<file path="src/rtl/moore_pair_detector.sv">
// Registered Moore FSM that recognises the ordered symbol pair (a, b) on a
// W-bit stream, tracking lock, a saturating pair count and illegal symbols.
module moore_pair_detector #(
    parameter int W     = 3,
    parameter int CNT_W = 8
) (
    input  logic             clk,
    input  logic             reset,
    input  logic [W-1:0]     a,
    input  logic [W-1:0]     b,
    input  logic [W-1:0]     sym,
    input  logic             sym_valid,
    input  logic             clr,
    output logic             match,
    output logic             locked,
    output logic [CNT_W-1:0] match_cnt,
    output logic             err,
    output logic             err_seen
);

    localparam logic [1:0] IDLE   = 2'd0;
    localparam logic [1:0] SEEN_A = 2'd1;
    localparam logic [1:0] MATCH  = 2'd2;
    localparam logic [1:0] WAIT   = 2'd3;

    localparam logic [CNT_W-1:0] CNT_MAX = '1;
    localparam logic [CNT_W-1:0] CNT_ONE = {{(CNT_W-1){1'b0}}, 1'b1};

    logic [1:0]       state_q, state_d;
    logic             pair_seen_q, pair_seen_d;
    logic             locked_q, locked_d;
    logic [CNT_W-1:0] cnt_q, cnt_d;
    logic             err_q, err_d;
    logic             err_seen_q, err_seen_d;
    logic             sym_illegal;

    assign sym_illegal = sym_valid && (sym != a) && (sym != b);

    // b is tested before a in SEEN_A so that a == b alternates SEEN_A <-> MATCH.
    always_comb begin
        // NOTE: every always_comb output gets a default first so no path infers a latch.
        state_d = state_q;
        if (sym_valid) begin
            case (state_q)
                SEEN_A: begin
                    if (sym == b)      state_d = MATCH;
                    else if (sym == a) state_d = SEEN_A;
                    else               state_d = IDLE;
                end
                default: state_d = (sym == a) ? SEEN_A : IDLE;
            endcase
        end else if (state_q == MATCH) begin
            state_d = WAIT;
        end
        if (clr) state_d = IDLE;
    end

    // pair_seen remembers that a MATCH was reached since the last IDLE visit.
    always_comb begin
        pair_seen_d = pair_seen_q;
        locked_d    = locked_q;
        cnt_d       = cnt_q;
        err_d       = sym_illegal && !clr;
        err_seen_d  = err_seen_q || err_d;
        if (state_d == MATCH) begin
            locked_d    = pair_seen_q;
            pair_seen_d = 1'b1;
            if (cnt_q != CNT_MAX) cnt_d = cnt_q + CNT_ONE;
        end else if (state_d == IDLE) begin
            locked_d    = 1'b0;
            pair_seen_d = 1'b0;
        end
        if (clr) begin
            cnt_d      = '0;
            err_seen_d = 1'b0;
        end
    end

    always_ff @(posedge clk or negedge reset) begin
        if (!reset) begin
            state_q     <= IDLE;
            pair_seen_q <= 1'b0;
            locked_q    <= 1'b0;
            cnt_q       <= '0;
            err_q       <= 1'b0;
            err_seen_q  <= 1'b0;
        end else begin
            // NOTE: sequential state uses non-blocking assignment so all flops update together.
            state_q     <= state_d;
            pair_seen_q <= pair_seen_d;
            locked_q    <= locked_d;
            cnt_q       <= cnt_d;
            err_q       <= err_d;
            err_seen_q  <= err_seen_d;
        end
    end

    assign match     = (state_q == MATCH);
    assign locked    = locked_q;
    assign match_cnt = cnt_q;
    assign err       = err_q;
    assign err_seen  = err_seen_q;

endmodule

</file>
<file path="config.mk">
export PLATFORM = asap7
export DESIGN_NAME = moore_pair_detector
export DESIGN_NICKNAME = d
export VERILOG_FILES = /design/src/rtl/moore_pair_detector.sv
export SDC_FILE = /design/constraint.sdc
export NUM_CORES = 1
export LEC_CHECK = 0
export BUFFER_PORTS_ARGS = -buffer_cell BUFx2_ASAP7_75t_R
export CAP_MARGIN = 20
export CORE_AREA = 0.5 0.5 6.7 5.4
export CORNER = BC
export CTS_BUF_LIST = BUFx4_ASAP7_75t_R BUFx8_ASAP7_75t_R
export CTS_CLUSTER_DIAMETER = 20
export DETAILED_ROUTE_END_ITERATION = 8
export DIE_AREA = 0 0 7.2 5.9
export PLACE_DENSITY = 0.76
export SYNTH_ARGS = -nofsm -noshare
export SYNTH_HDL_FRONTEND = slang
export SYNTH_SLANG_ARGS = --single-unit
</file>
<file path="constraint.sdc">
# times in ps, capacitances in fF
create_clock -name clk -period 165 [get_ports clk]
set_clock_uncertainty 15 [all_clocks]
set_input_delay 16.5 -clock clk [delete_from_list [all_inputs] [get_ports clk]]
set_output_delay 16.5 -clock clk [all_outputs]
set_load 5 [all_outputs]
</file>
<file path="asap7_excerpts/config.mk">
# Excerpt of asap7/config.mk
# A value set with ?= is a default, which the design's own settings replace.
export DONT_USE_CELLS          = *x1p*_ASAP7* *xp*_ASAP7*
export DONT_USE_CELLS          += SDF* ICG*
export IO_PLACER_H             ?= M4
export IO_PLACER_V             ?= M5
export PLACE_DENSITY ?= 0.60
export MIN_ROUTING_LAYER       ?= M2
export MIN_CLK_ROUTING_LAYER   ?= M4
export MAX_ROUTING_LAYER       ?= M7
</file>
<file path="asap7_excerpts/tech.lef">
# Excerpt of asap7/lef/asap7_tech_1x_201209.lef
LAYER M2
  TYPE ROUTING ;
  DIRECTION HORIZONTAL ;
  WIDTH 0.018 ;
  PITCH 0.045 0.036 ;
END M2
LAYER M3
  TYPE ROUTING ;
  DIRECTION VERTICAL ;
  PITCH 0.036 ;
  WIDTH 0.018 ;
END M3
LAYER M4
  TYPE ROUTING ;
  DIRECTION HORIZONTAL ;
  PITCH 0.048 ;
  WIDTH 0.024 ;
END M4
LAYER M5
  TYPE ROUTING ;
  DIRECTION VERTICAL ;
  PITCH 0.048 ;
  WIDTH 0.024 ;
END M5
LAYER M6
  TYPE ROUTING ;
  DIRECTION HORIZONTAL ;
  PITCH 0.064 ;
  WIDTH 0.032 ;
END M6
LAYER M7
  TYPE ROUTING ;
  DIRECTION VERTICAL ;
  PITCH 0.064 ;
  WIDTH 0.032 ;
  TYPE ROUTING ;
  DIRECTION VERTICAL ;
END M7
# Excerpt of asap7/lef/asap7sc7p5t_28_R_1x_220121a.lef
SITE asap7sc7p5t
  CLASS CORE ;
  SIZE 0.054 BY 0.270 ;
END asap7sc7p5t
</file>
<file path="asap7_excerpts/setRC.tcl">
# Excerpt of asap7/setRC.tcl
# Resistance in kohm and capacitance in fF, per um of wire. Final timing uses extracted values instead.
set_layer_rc -layer M2 -resistance 4.62311E-02 -capacitance 1.84542E-01
set_layer_rc -layer M3 -resistance 3.63251E-02 -capacitance 1.53955E-01
set_layer_rc -layer M4 -resistance 2.03083E-02 -capacitance 1.89434E-01
set_layer_rc -layer M5 -resistance 1.93005E-02 -capacitance 1.71593E-01
set_layer_rc -layer M6 -resistance 1.18619E-02 -capacitance 1.76146E-01
set_layer_rc -layer M7 -resistance 1.25311E-02 -capacitance 1.47030E-01
set_wire_rc -signal -resistance 3.23151E-02 -capacitance 1.73323E-01
set_wire_rc -clock -resistance 5.13971E-02 -capacitance 1.44549E-01
</file>
<file path="asap7_excerpts/cells.lib">
/* Excerpt of the cell library that the flow read, with its values unchanged. It holds, for a
   selection of cell families, the type with the most total area after synthesis (run 1). It also
   covers part of the worst setup path after layout (run 1). Some of that path's arcs have their
   delay table, in full. The other tables are samples, cut to their first index points. Units and
   nominal conditions, the same in each file, are given once. Other cells, attributes and tables are
   omitted. */
/* asap7/lib/NLDM/asap7sc7p5t_INVBUF_RVT_FF_nldm_220122.lib.gz */
library (asap7sc7p5t_INVBUF_RVT_FF_nldm_211120) {
  delay_model : table_lookup;
  capacitive_load_unit (1,ff);
  leakage_power_unit : "1pW";
  time_unit : "1ps";
  voltage_unit : "1V";
  nom_temperature : 0;
  nom_voltage : 0.77;
  operating_conditions (PVT_0P77V_0C) {
    process : 1;
    temperature : 0;
    voltage : 0.77;
  }
  cell (INVx1_ASAP7_75t_R) {
    area : 0.04374;
    leakage_power () {
      value : 32.6162;
    }
    pin (Y) {
      direction : output;
      function : "!A";
    }
    pin (A) {
      direction : input;
      capacitance : 0.683716;
    }
  }
}
/* asap7/lib/NLDM/asap7sc7p5t_OA_RVT_FF_nldm_211120.lib.gz */
library (asap7sc7p5t_OA_RVT_FF_nldm_211120) {
  power_lut_template (power_template_7x7_x1) {
    variable_1 : input_transition_time;
    variable_2 : total_output_net_capacitance;
  }
  cell (OA31x2_ASAP7_75t_R) {
    area : 0.2187;
    leakage_power () {
      value : 137.086;
    }
    pin (Y) {
      direction : output;
      function : "(A1 * B1) + (A2 * B1) + (A3 * B1)";
      internal_power () {
        related_pin : "B1";
        when : "(!A1 * !A2 * A3)";
        rise_power (power_template_7x7_x1) {
          index_1 ("5, 10");
          index_2 ("1.44, 2.88, 5.76");
          values ( \
            "0.226147, 0.233263, 0.243731", \
            "0.22243, 0.229426, 0.239915" \
          );
        }
      }
    }
    pin (A1) {
      direction : input;
      capacitance : 0.976859;
    }
    pin (A2) {
      direction : input;
      capacitance : 0.981166;
    }
    pin (A3) {
      direction : input;
      capacitance : 1.15869;
    }
    pin (B1) {
      direction : input;
      capacitance : 0.556164;
    }
  }
}
/* asap7/lib/NLDM/asap7sc7p5t_SIMPLE_RVT_FF_nldm_211120.lib.gz */
library (asap7sc7p5t_SIMPLE_RVT_FF_nldm_250407) {
  lu_table_template (delay_template_7x7) {
    variable_1 : input_net_transition;
    variable_2 : total_output_net_capacitance;
  }
  cell (AND5x1_ASAP7_75t_R) {
    area : 0.11664;
    cell_leakage_power : 56.8964;
    leakage_power () {
      value : 56.8964;
    }
    pin (Y) {
      direction : output;
      function : "(A * B * C * D * E)";
    }
    pin (A) {
      direction : input;
      capacitance : 0.565781;
    }
    pin (B) {
      direction : input;
      capacitance : 0.521039;
    }
    pin (C) {
      direction : input;
      capacitance : 0.519626;
    }
    pin (D) {
      direction : input;
      capacitance : 0.519304;
    }
    pin (E) {
      direction : input;
      capacitance : 0.560405;
    }
  }
  cell (OR5x1_ASAP7_75t_R) {
    area : 0.11664;
    pin (Y) {
      direction : output;
      function : "(A) + (B) + (C) + (D) + (E)";
      timing () {
        related_pin : "D";
        timing_sense : positive_unate;
        timing_type : combinational;
        cell_fall (delay_template_7x7) {
          index_1 ("5, 10, 20, 40, 80, 160, 320");
          index_2 ("0.72, 1.44, 2.88, 5.76, 11.52, 23.04, 46.08");
          values ( \
            "31.0154, 34.1902, 39.3472, 47.8413, 62.5728, 89.858, 143.277", \
            "31.9488, 35.1254, 40.2692, 48.7728, 63.4906, 90.7866, 144.206", \
            "33.6021, 36.7786, 41.9195, 50.4247, 65.15, 92.4509, 145.871", \
            "36.3921, 39.5975, 44.7668, 53.2798, 68.0244, 95.3381, 148.739", \
            "40.2084, 43.5131, 48.8743, 57.6098, 72.5667, 99.9795, 153.383", \
            "46.3699, 49.8347, 55.3851, 64.3203, 79.5006, 107.21, 160.851", \
            "57.3596, 61.1592, 67.1435, 76.5934, 92.1576, 120.086, 173.673" \
          );
        }
      }
    }
    pin (A) {
      direction : input;
      capacitance : 0.56734;
    }
    pin (B) {
      direction : input;
      capacitance : 0.522478;
    }
    pin (C) {
      direction : input;
      capacitance : 0.520474;
    }
    pin (D) {
      direction : input;
      capacitance : 0.52088;
    }
    pin (E) {
      direction : input;
      capacitance : 0.561649;
    }
  }
  cell (XNOR2x2_ASAP7_75t_R) {
    area : 0.16038;
    cell_leakage_power : 154.365;
    leakage_power () {
      value : 154.365;
    }
    pin (Y) {
      direction : output;
      function : "(A * B) + (!A * !B)";
    }
    pin (A) {
      direction : input;
      capacitance : 1.08224;
    }
    pin (B) {
      direction : input;
      capacitance : 1.01434;
    }
  }
}
/* asap7/lib/NLDM/asap7sc7p5t_SEQ_RVT_FF_nldm_220123.lib */
library (asap7sc7p5t_SEQ_RVT_FF_nldm_220123) {
  lu_table_template (delay_template_7x7) {
    variable_1 : input_net_transition;
    variable_2 : total_output_net_capacitance;
  }
  power_lut_template (passive_power_template_7x1) {
    variable_1 : input_transition_time;
  }
  cell (DFFASRHQNx1_ASAP7_75t_R) {
    area : 0.37908;
    leakage_power () {
      value : 190.671;
    }
    pin (QN) {
      direction : output;
      function : "IQN";
      timing () {
        related_pin : "CLK";
        timing_sense : non_unate;
        timing_type : rising_edge;
        cell_fall (delay_template_7x7) {
          index_1 ("5, 10, 20, 40, 80, 160, 320");
          index_2 ("0.72, 1.44, 2.88, 5.76, 11.52, 23.04, 46.08");
          values ( \
            "36.5224, 40.4407, 46.7566, 56.3899, 71.9257, 99.6584, 153.253", \
            "38.0546, 41.9779, 48.2945, 57.9249, 73.4601, 101.169, 154.744", \
            "40.8568, 44.7739, 51.0991, 60.73, 76.2625, 103.966, 157.508", \
            "45.0069, 48.9207, 55.2367, 64.8754, 80.4174, 108.155, 161.747", \
            "50.5199, 54.4289, 60.7485, 70.3828, 85.9414, 113.695, 167.257", \
            "57.7569, 61.6462, 67.9493, 77.5765, 93.1119, 120.851, 174.49", \
            "66.8251, 70.6945, 76.9778, 86.5942, 102.135, 129.85, 183.41" \
          );
        }
      }
    }
    pin (CLK) {
      direction : input;
      capacitance : 0.503152;
      internal_power () {
        when : "(!D * !RESETN * !SETN * !QN)";
        rise_power (passive_power_template_7x1) {
          index_1 ("5, 10, 20");
          values ( \
            "0.3345, 0.32966, 0.324972" \
          );
        }
      }
    }
    pin (D) {
      direction : input;
      capacitance : 0.623429;
    }
    pin (RESETN) {
      direction : input;
      capacitance : 0.802909;
    }
    pin (SETN) {
      direction : input;
      capacitance : 1.16446;
    }
    ff (IQN,IQNN) {
      clear : "!SETN";
      clocked_on : "CLK";
      next_state : "!D";
      preset : "!RESETN";
    }
  }
}
</file>
# == Cells and area after synthesis (run 1), for the excerpt's cell types ==
# synth_cell_usage
cell_type,n,total_area_um2
DFFASRHQNx1,14,5.307
OA31x2,5,1.094
AND5x1,7,0.816
INVx1,17,0.744
XNOR2x2,3,0.481
OR5x1,2,0.233
other types (21),47,5.103
total,95,13.778

# == Slew, load and delay along the final worst setup path (run 1) ==
# With extracted wires. A load is pins plus wire; the timer also models wire resistance, so a delay can differ from the table's value at that load.
# layout_path_start
path_type,register to register
launch_clock_arrival_ps,36.5
# layout_arcs
cell_type,pins,edge_in_out,wire_delay_in_ps,input_slew_ps,fanout,load_cap_fF,arc_delay_ps
DFFASRHQNx1,CLK -> QN,rise -> fall,0.0,13.2,3,2.77,48.5
OR3x1,B -> Y,fall -> fall,0.4,26.7,2,1.65,26.8
OR3x1,B -> Y,fall -> fall,0.2,13.7,1,0.76,21.2
OR5x1,D -> Y,fall -> fall,0.1,8.6,1,0.55,30.9
OA211x2,B -> Y,fall -> fall,0.0,10.1,1,0.73,25.8
# layout_capture
arrival_ps,190.5
required_ps,183.5
setup_slack_ps,-7.0

==> results of run 1 <==
==> power groups by stage <==
| stage | Combinational, mW | Clock (mW) | Sequential, mW |
|---|---|---|---|
| global placement | 0.0606 | 0 | 0.0796 |
| CTS | 0.0658 | 0.0843 | 0.0778 |
| finish | 0.0674 | 0.0832 | 0.0778 |
| detailed placement | 0.0613 | 0 | 0.0796 |
| global route | 0.0700 | 0.0874 | 0.0778 |
| floorplan | 0.0369 | 0 | 0.0798 |
==> layout make-up <==
cell class	instances	area, um^2
well taps	36	1.05
clock buffers	3	0.306
flip-flops and latches	14	5.31
repair buffers	55	4.80
multi-input cells	63	8.00
inverters	17	0.831
tie cells	14	0.612
fillers	152	9.01
==> through the flow <==
| stage | instances | hold slack [ps] | total power [mW] |
|---|---|---|---|
| 5_1_grt | 202 | 4.40 | 0.235 |
| 3_3_place_gp | 187 | 6.56 | 0.140 |
| 2_1_floorplan | 108 | -15.4 | 0.117 |
| 4_1_cts | 200 | 3.16 | 0.228 |
| 3_5_place_dp | 187 | 5.89 | 0.141 |
| 6_report | 202 | 2.90 | 0.228 |
==> metal layers <==
layer	GRT usage (%)	wire, um	vias up
M1	-	-	477
M2	21.6	110	673
M3	21.1	160	101
M4	3.13	29	22
M5	2.37	9	0
M6	0	0	0
M7	0	0	-
==> synthesized netlist by cell type <==
library cell | number | share of area (%)
NOR2x1 | 3 | 1.9
AND4x1 | 2 | 1.5
BUFx2 | 1 | 0.53
AND4x2 | 1 | 0.85
TIEHIx1 | 1 | 0.32
AND5x1 | 7 | 5.9
AO32x1 | 3 | 2.5
XOR2x2 | 3 | 3.5
AND2x2 | 4 | 2.5
NOR3x1 | 1 | 1.2
OA211x2 | 2 | 1.7
OR5x1 | 2 | 1.7
NAND3x1 | 1 | 1.2
XOR2x1 | 1 | 1.3
OA31x2 | 5 | 7.9
OR3x1 | 5 | 3.2
OAI21x1 | 4 | 3.4
AND3x1 | 1 | 0.63
OA21x2 | 6 | 4.4
XNOR2x2 | 3 | 3.5
OR2x2 | 2 | 1.3
DFFASRHQNx1 | 14 | 39
OR4x1 | 3 | 2.2
INVx1 | 17 | 5.4
AO21x1 | 1 | 0.63
AO211x2 | 1 | 1.7
NAND2x1 | 1 | 0.63
==> state kept, by name, indices dropped and copies added, names as in the netlist <==
register / cells
match_cnt: 8
state_q: 2
err: 1
err_seen: 1
locked: 1
pair_seen_q: 1
==> worst paths after layout <==
kind / slack [ps] / cells after the start / to
worst max register to register: -7 / 4 / match_cnt[6]$_DFFE_PN0P_
worst min-delay path: 3 / 4 / match_cnt[7]$_DFFE_PN0P_
worst max-delay path: -7 / 4 / match_cnt[6]$_DFFE_PN0P_
min in group clk: 4 / 4 / state_q[0]$_DFF_PN0_
worst min register to register: 33 / 2 / locked$_DFFE_PN0P_
max in group asynchronous: 119 / 4 / state_q[0]$_DFF_PN0_
==> critical path: stages, from the launching register on <==
cell         delay, ps
DFFASRHQNx1         49
OR3x1               27
OR3x1               21
OR5x1               31
OA211x2             26
==> what timing repair did <==
action                                  in CTS  in global routing
setup buffers                                4                  2
endpoints found under the setup margin      11                 18
cloned                                       1                  0
hold buffers                                 5                  0
hold endpoints to repair                    20                  0
gates resized for setup                     15                 11
pin swaps                                   15                 12
==> cell families (layout without fill, tap and decap cells) <==
logic type,after synthesis,count (layout),share of synthesized area (%)
simple gates,33,34,24.7
xor+xnor,7,7,8.25
other cells,1,14,0.317
flops,14,14,38.5
buf+inv,18,75,5.93
compound gates,22,22,22.3
==> reports/metrics.csv, run 1 <==
stage;metric;value;unit
logic_synthesis;syn_area_per_cell;0.145;um^2
global_route;vias in the first global route;1211;
power_and_ir_drop;Flop pwr share;34.1;%
global_route;GRT Overall Usage;9.87;%
floorplanning;Initial Util;46.1;%
floorplanning;chip height;5.90;um
sta;Fin. Hold Viols;0;
cells_and_area;number of diodes;0;
power_and_ir_drop;Comb power frac;29.5;%
logic_synthesis;synthesized instance count;95;
placed_design;Post-DP HPWL;234;um
detailed_routing;Pre-antenna DRT Iters;2;
setup_path;CP required;183;ps
detailed_routing;Post-Route WL;310;um
cts;CTS tree;built;
setup_path;Worst Setup End Kind;register;
sta;final count of pins violating max slew;0;
power_and_ir_drop;switch share;33.0;%
sta;fin crit share;104;%
logic_synthesis;sequential element share of the synthesized area;38.5;%
detailed_routing;wire per inst;1.53;um
cts;worst-skew pair later-pin latency;37;ps
detailed_routing;Vias/cell;6.30;
global_route;pin count of the biggest net entering global routing;15;
floorplanning;io pins;25;
flow_run;max-cap viol count;0;
power_and_ir_drop;peak supply drop;3310;uV
sta;setup ws final;-6.99;ps
worst_hold_path;Hold WC Path Type;primary input to asynchronous set/reset pin;
sta;Fin Setup TNS;-43.5;ps
cells_and_area;utilization after layout;69.9;%
floorplanning;Core Rows;18;
sta;Period minus WS final;172;ps
global_route;first-pass GRT wire length;517;um
sta;Worst-Margin Slew;50.0;ps
sta;RSZ-0062 raised after global routing;yes;
cells_and_area;Layout Nets;181;
detailed_routing;Routed Antenna Nets;0;
sta;max frequency;5810;MHz
detailed_routing;drt first-iter violations;21;
placed_design;Setup WS pre-CTS;-8.98;ps
cts;clk buf depth;2;
floorplanning;core box area;29.9;um^2
placed_design;Final GP Congestion;0.481;
placed_design;Post-DP Area;18.9;um^2
power_and_ir_drop;internal power;0.153;mW
cells_and_area;most frequent cells in the layout;29 x BUFx3, 21 x BUFx2, 14 x DFFASRHQNx1, 14 x TIEHIx1, 12 x INVx1;
outcome;failing checks;setup timing;
logic_synthesis;Syn Std Cell Area;13.8;um^2
cts;H-tree levels;1;
detailed_routing;via count;1273;
cts;Clock transition at path regs;13;ps
cts;Root Buffer;BUFx4;
placed_design;# port buffers;24;
floorplanning;die area;42.5;um^2
setup_path;worst setup path startpoint;match_cnt[2]$_DFFE_PN0P_;
setup_path;Startpoint Class;register;
logic_synthesis;Synth Warn #;1;
power_and_ir_drop;Cell Pwr Density;10900;nW/um^2
floorplanning;die span in x;7.20;um
sta;final setup violation count;10;
cells_and_area;most common cell after layout, fill and taps aside;BUFx3;
cells_and_area;area growth from synthesis to layout;51.7;%
detailed_routing;Post-route DRC;0;
global_route;grt ovf;0;
power_and_ir_drop;Net Switching;0.0755;mW
sta;Slew headroom;84.4;%
setup_path;worst r2r src;match_cnt[2]$_DFFE_PN0P_;
cells_and_area;post-route cell area;20.9;um^2
logic_synthesis;synth unique cells;27;
logic_synthesis;Synth Register Bits;14;
setup_path;crit path max fanout;3;
cts;total CTS buffers;3;
power_and_ir_drop;Clk pwr share;36.4;%
setup_path;WP data arrival;190;ps
cells_and_area;share of cells above drive strength 1;57.2;%
setup_path;kind of critical path;register to register;
outcome;status;finished, violations left;
cts;CTS sink count;14;
power_and_ir_drop;leakage power;13.1;nW
(Power assumes the default switching activity.)
==> run 2, diff against run 1 <==
Settings changed: CORE_AREA 0.5 0.5 6.7 5.4 to 0.5 0.5 6.8 5.5, CTS_BUF_LIST BUFx4_ASAP7_75t_R BUFx8_ASAP7_75t_R to unset, DIE_AREA 0 0 7.2 5.9 to 0 0 7.3 6, PLACE_DENSITY 0.76 to 0.74.
==> reports/metrics.csv, run 2 (same netlist as run 1, synthesis figures left out) <==
stage;metric;value;unit
cells_and_area;Layout Cells excl Fill;200;
global_route;vias in the first global route;1170;
cells_and_area;Layout fillers;158;
global_route;grt ovf;0;
cts;CTS tree;built;
cts;H-tree levels;1;
placed_design;# port buffers;24;
sta;max frequency;5830;MHz
cells_and_area;Layout Nets;179;
cells_and_area;utilization after layout;68.0;%
floorplanning;die span in x;7.30;um
power_and_ir_drop;switch share;35.8;%
cts;Clock transition at path regs;18;ps
setup_path;kind of critical path;register to register;
floorplanning;chip height;6;um
sta;setup ws final;-6.60;ps
floorplanning;Core Rows;18;
power_and_ir_drop;Cell Pwr Density;10100;nW/um^2
sta;Slew headroom;84.9;%
cts;CTS sink count;14;
detailed_routing;Vias/cell;6.14;
floorplanning;io pins;25;
sta;Worst-Margin Slew;48.4;ps
placed_design;Final GP Congestion;0.478;
setup_path;worst setup path startpoint;state_q[0]$_DFF_PN0_;
sta;Fin Setup TNS;-44.6;ps
cts;worst-skew pair later-pin latency;31;ps
power_and_ir_drop;Net Switching;0.0740;mW
placed_design;Post-DP HPWL;223;um
cells_and_area;share of cells above drive strength 1;57.3;%
cells_and_area;max reg flops;8;
detailed_routing;Routed Antenna Nets;0;
floorplanning;Initial Util;45.7;%
detailed_routing;wire per inst;1.49;um
power_and_ir_drop;Clk pwr share;30.9;%
flow_run;max-cap viol count;0;
cells_and_area;most frequent cells in the layout;27 x BUFx2, 24 x BUFx3, 14 x DFFASRHQNx1, 14 x TIEHIx1, 12 x INVx1;
detailed_routing;Post-route DRC;0;
sta;RSZ-0062 raised after global routing;yes;
setup_path;CP required;177;ps
power_and_ir_drop;Flop pwr share;37.5;%
global_route;GRT Overall Usage;9.54;%
power_and_ir_drop;leakage power;12.6;nW
cells_and_area;area growth from synthesis to layout;49.0;%
sta;final count of pins violating max slew;0;
placed_design;placed cell count;185;
worst_hold_path;Hold WC Path Type;primary input to asynchronous set/reset pin;
sta;final setup violation count;8;
sta;hold slack;7.33;ps
detailed_routing;via count;1228;
cells_and_area;number of diodes;0;
setup_path;crit path max fanout;3;
setup_path;WP data arrival;184;ps
detailed_routing;drt first-iter violations;59;
outcome;failing checks;setup timing;
cts;total CTS buffers;3;
cells_and_area;post-route cell area;20.5;um^2
sta;Fin. Hold Viols;0;
cts;Root Buffer;BUFx2;
setup_path;worst-path cell chain;BUFx3 -> OR5x1 -> OR5x1 -> OA211x2;
power_and_ir_drop;internal power;0.132;mW
cells_and_area;most common cell after layout, fill and taps aside;BUFx2;
setup_path;Worst Setup End Kind;register;
sta;fin crit share;104;%
power_and_ir_drop;peak supply drop;2290;uV
setup_path;Startpoint Class;register;
detailed_routing;Post-Route WL;298;um
setup_path;Crit-path slowest cell;DFFASRHQNx1;
floorplanning;die area;43.8;um^2
global_route;first-pass GRT wire length;515;um
setup_path;CP dominant cell by count;OR5x1;
setup_path;slowest stage delay, CP;47;ps
outcome;status;finished, violations left;
global_route;pin count of the biggest net entering global routing;15;
placed_design;Post-DP Area;18.7;um^2
power_and_ir_drop;Comb power frac;31.6;%
floorplanning;core box area;30.2;um^2
sta;Period minus WS final;172;ps
cts;clk buf depth;2;
setup_path;worst r2r src;state_q[0]$_DFF_PN0_;
detailed_routing;Pre-antenna DRT Iters;2;
## run 2: per-layer routing
metal,vias up,wire (um),global-route usage (%)
M1,475,-,-
M2,660,109,21.5
M3,75,152,19.3
M4,18,26,3.39
M5,0,9,2.66
M6,0,0,0
M7,-,0,0
## run 2: area by class of cell
class / instances / area, um^2 / share of cell area (%)
multi-input combinational: 63 / 7.96 / 38.8
sequential: 14 / 5.31 / 25.9
timing repair buffer: 53 / 4.55 / 22.2
tap: 36 / 1.05 / 5.11
inverter: 17 / 0.831 / 4.05
tie: 14 / 0.612 / 2.98
clock buffer: 3 / 0.219 / 1.07
## run 2: worst max-delay path, delay by kind of cell, from the launching register on
family / cells / cell delay [ps]
AND/OR/NAND/NOR: 2 / 62
flip-flops: 1 / 47
AO/OA/AOI/OAI: 1 / 26
buffers and inverters: 1 / 18
## run 2: repair_timing
action	4_1_cts	5_1_grt
setup endpoints to repair	11	13
setup buffers	5	1
gates resized for setup	15	7
hold buffers	5	0
gates cloned	1	0
hold endpoints to repair	20	0
pin swaps	14	0
## run 2: power by group through the flow
stage          Sequential, mW  Clock, mW  Combinational, mW
4_1_cts                0.0775     0.0655             0.0648
2_1_floorplan          0.0798          0             0.0369
6_report               0.0775     0.0637             0.0652
5_1_grt                0.0775     0.0689             0.0678
3_5_place_dp           0.0799          0             0.0595
3_3_place_gp           0.0798          0             0.0589
## run 2: final timing paths
path / to / slack [ps] / cells past startpoint
min in group clk: state_q[0]$_DFF_PN0_ / 9 / 4
setup reg to reg: match_cnt[6]$_DFFE_PN0P_ / -7 / 4
setup / recovery: match_cnt[6]$_DFFE_PN0P_ / -7 / 4
max in group asynchronous: state_q[0]$_DFF_PN0_ / 115 / 4
hold / removal: match_cnt[7]$_DFFE_PN0P_ / 7 / 4
hold reg to reg: locked$_DFFE_PN0P_ / 31 / 2
## run 2: through the flow
stage / worst slack [ps] / power [mW]
floorplan: -17.5 / 0.117
global placement: -9.27 / 0.139
detailed placement: -10.2 / 0.139
CTS: -6.19 / 0.208
global route: -9.73 / 0.214
finish: -6.60 / 0.206
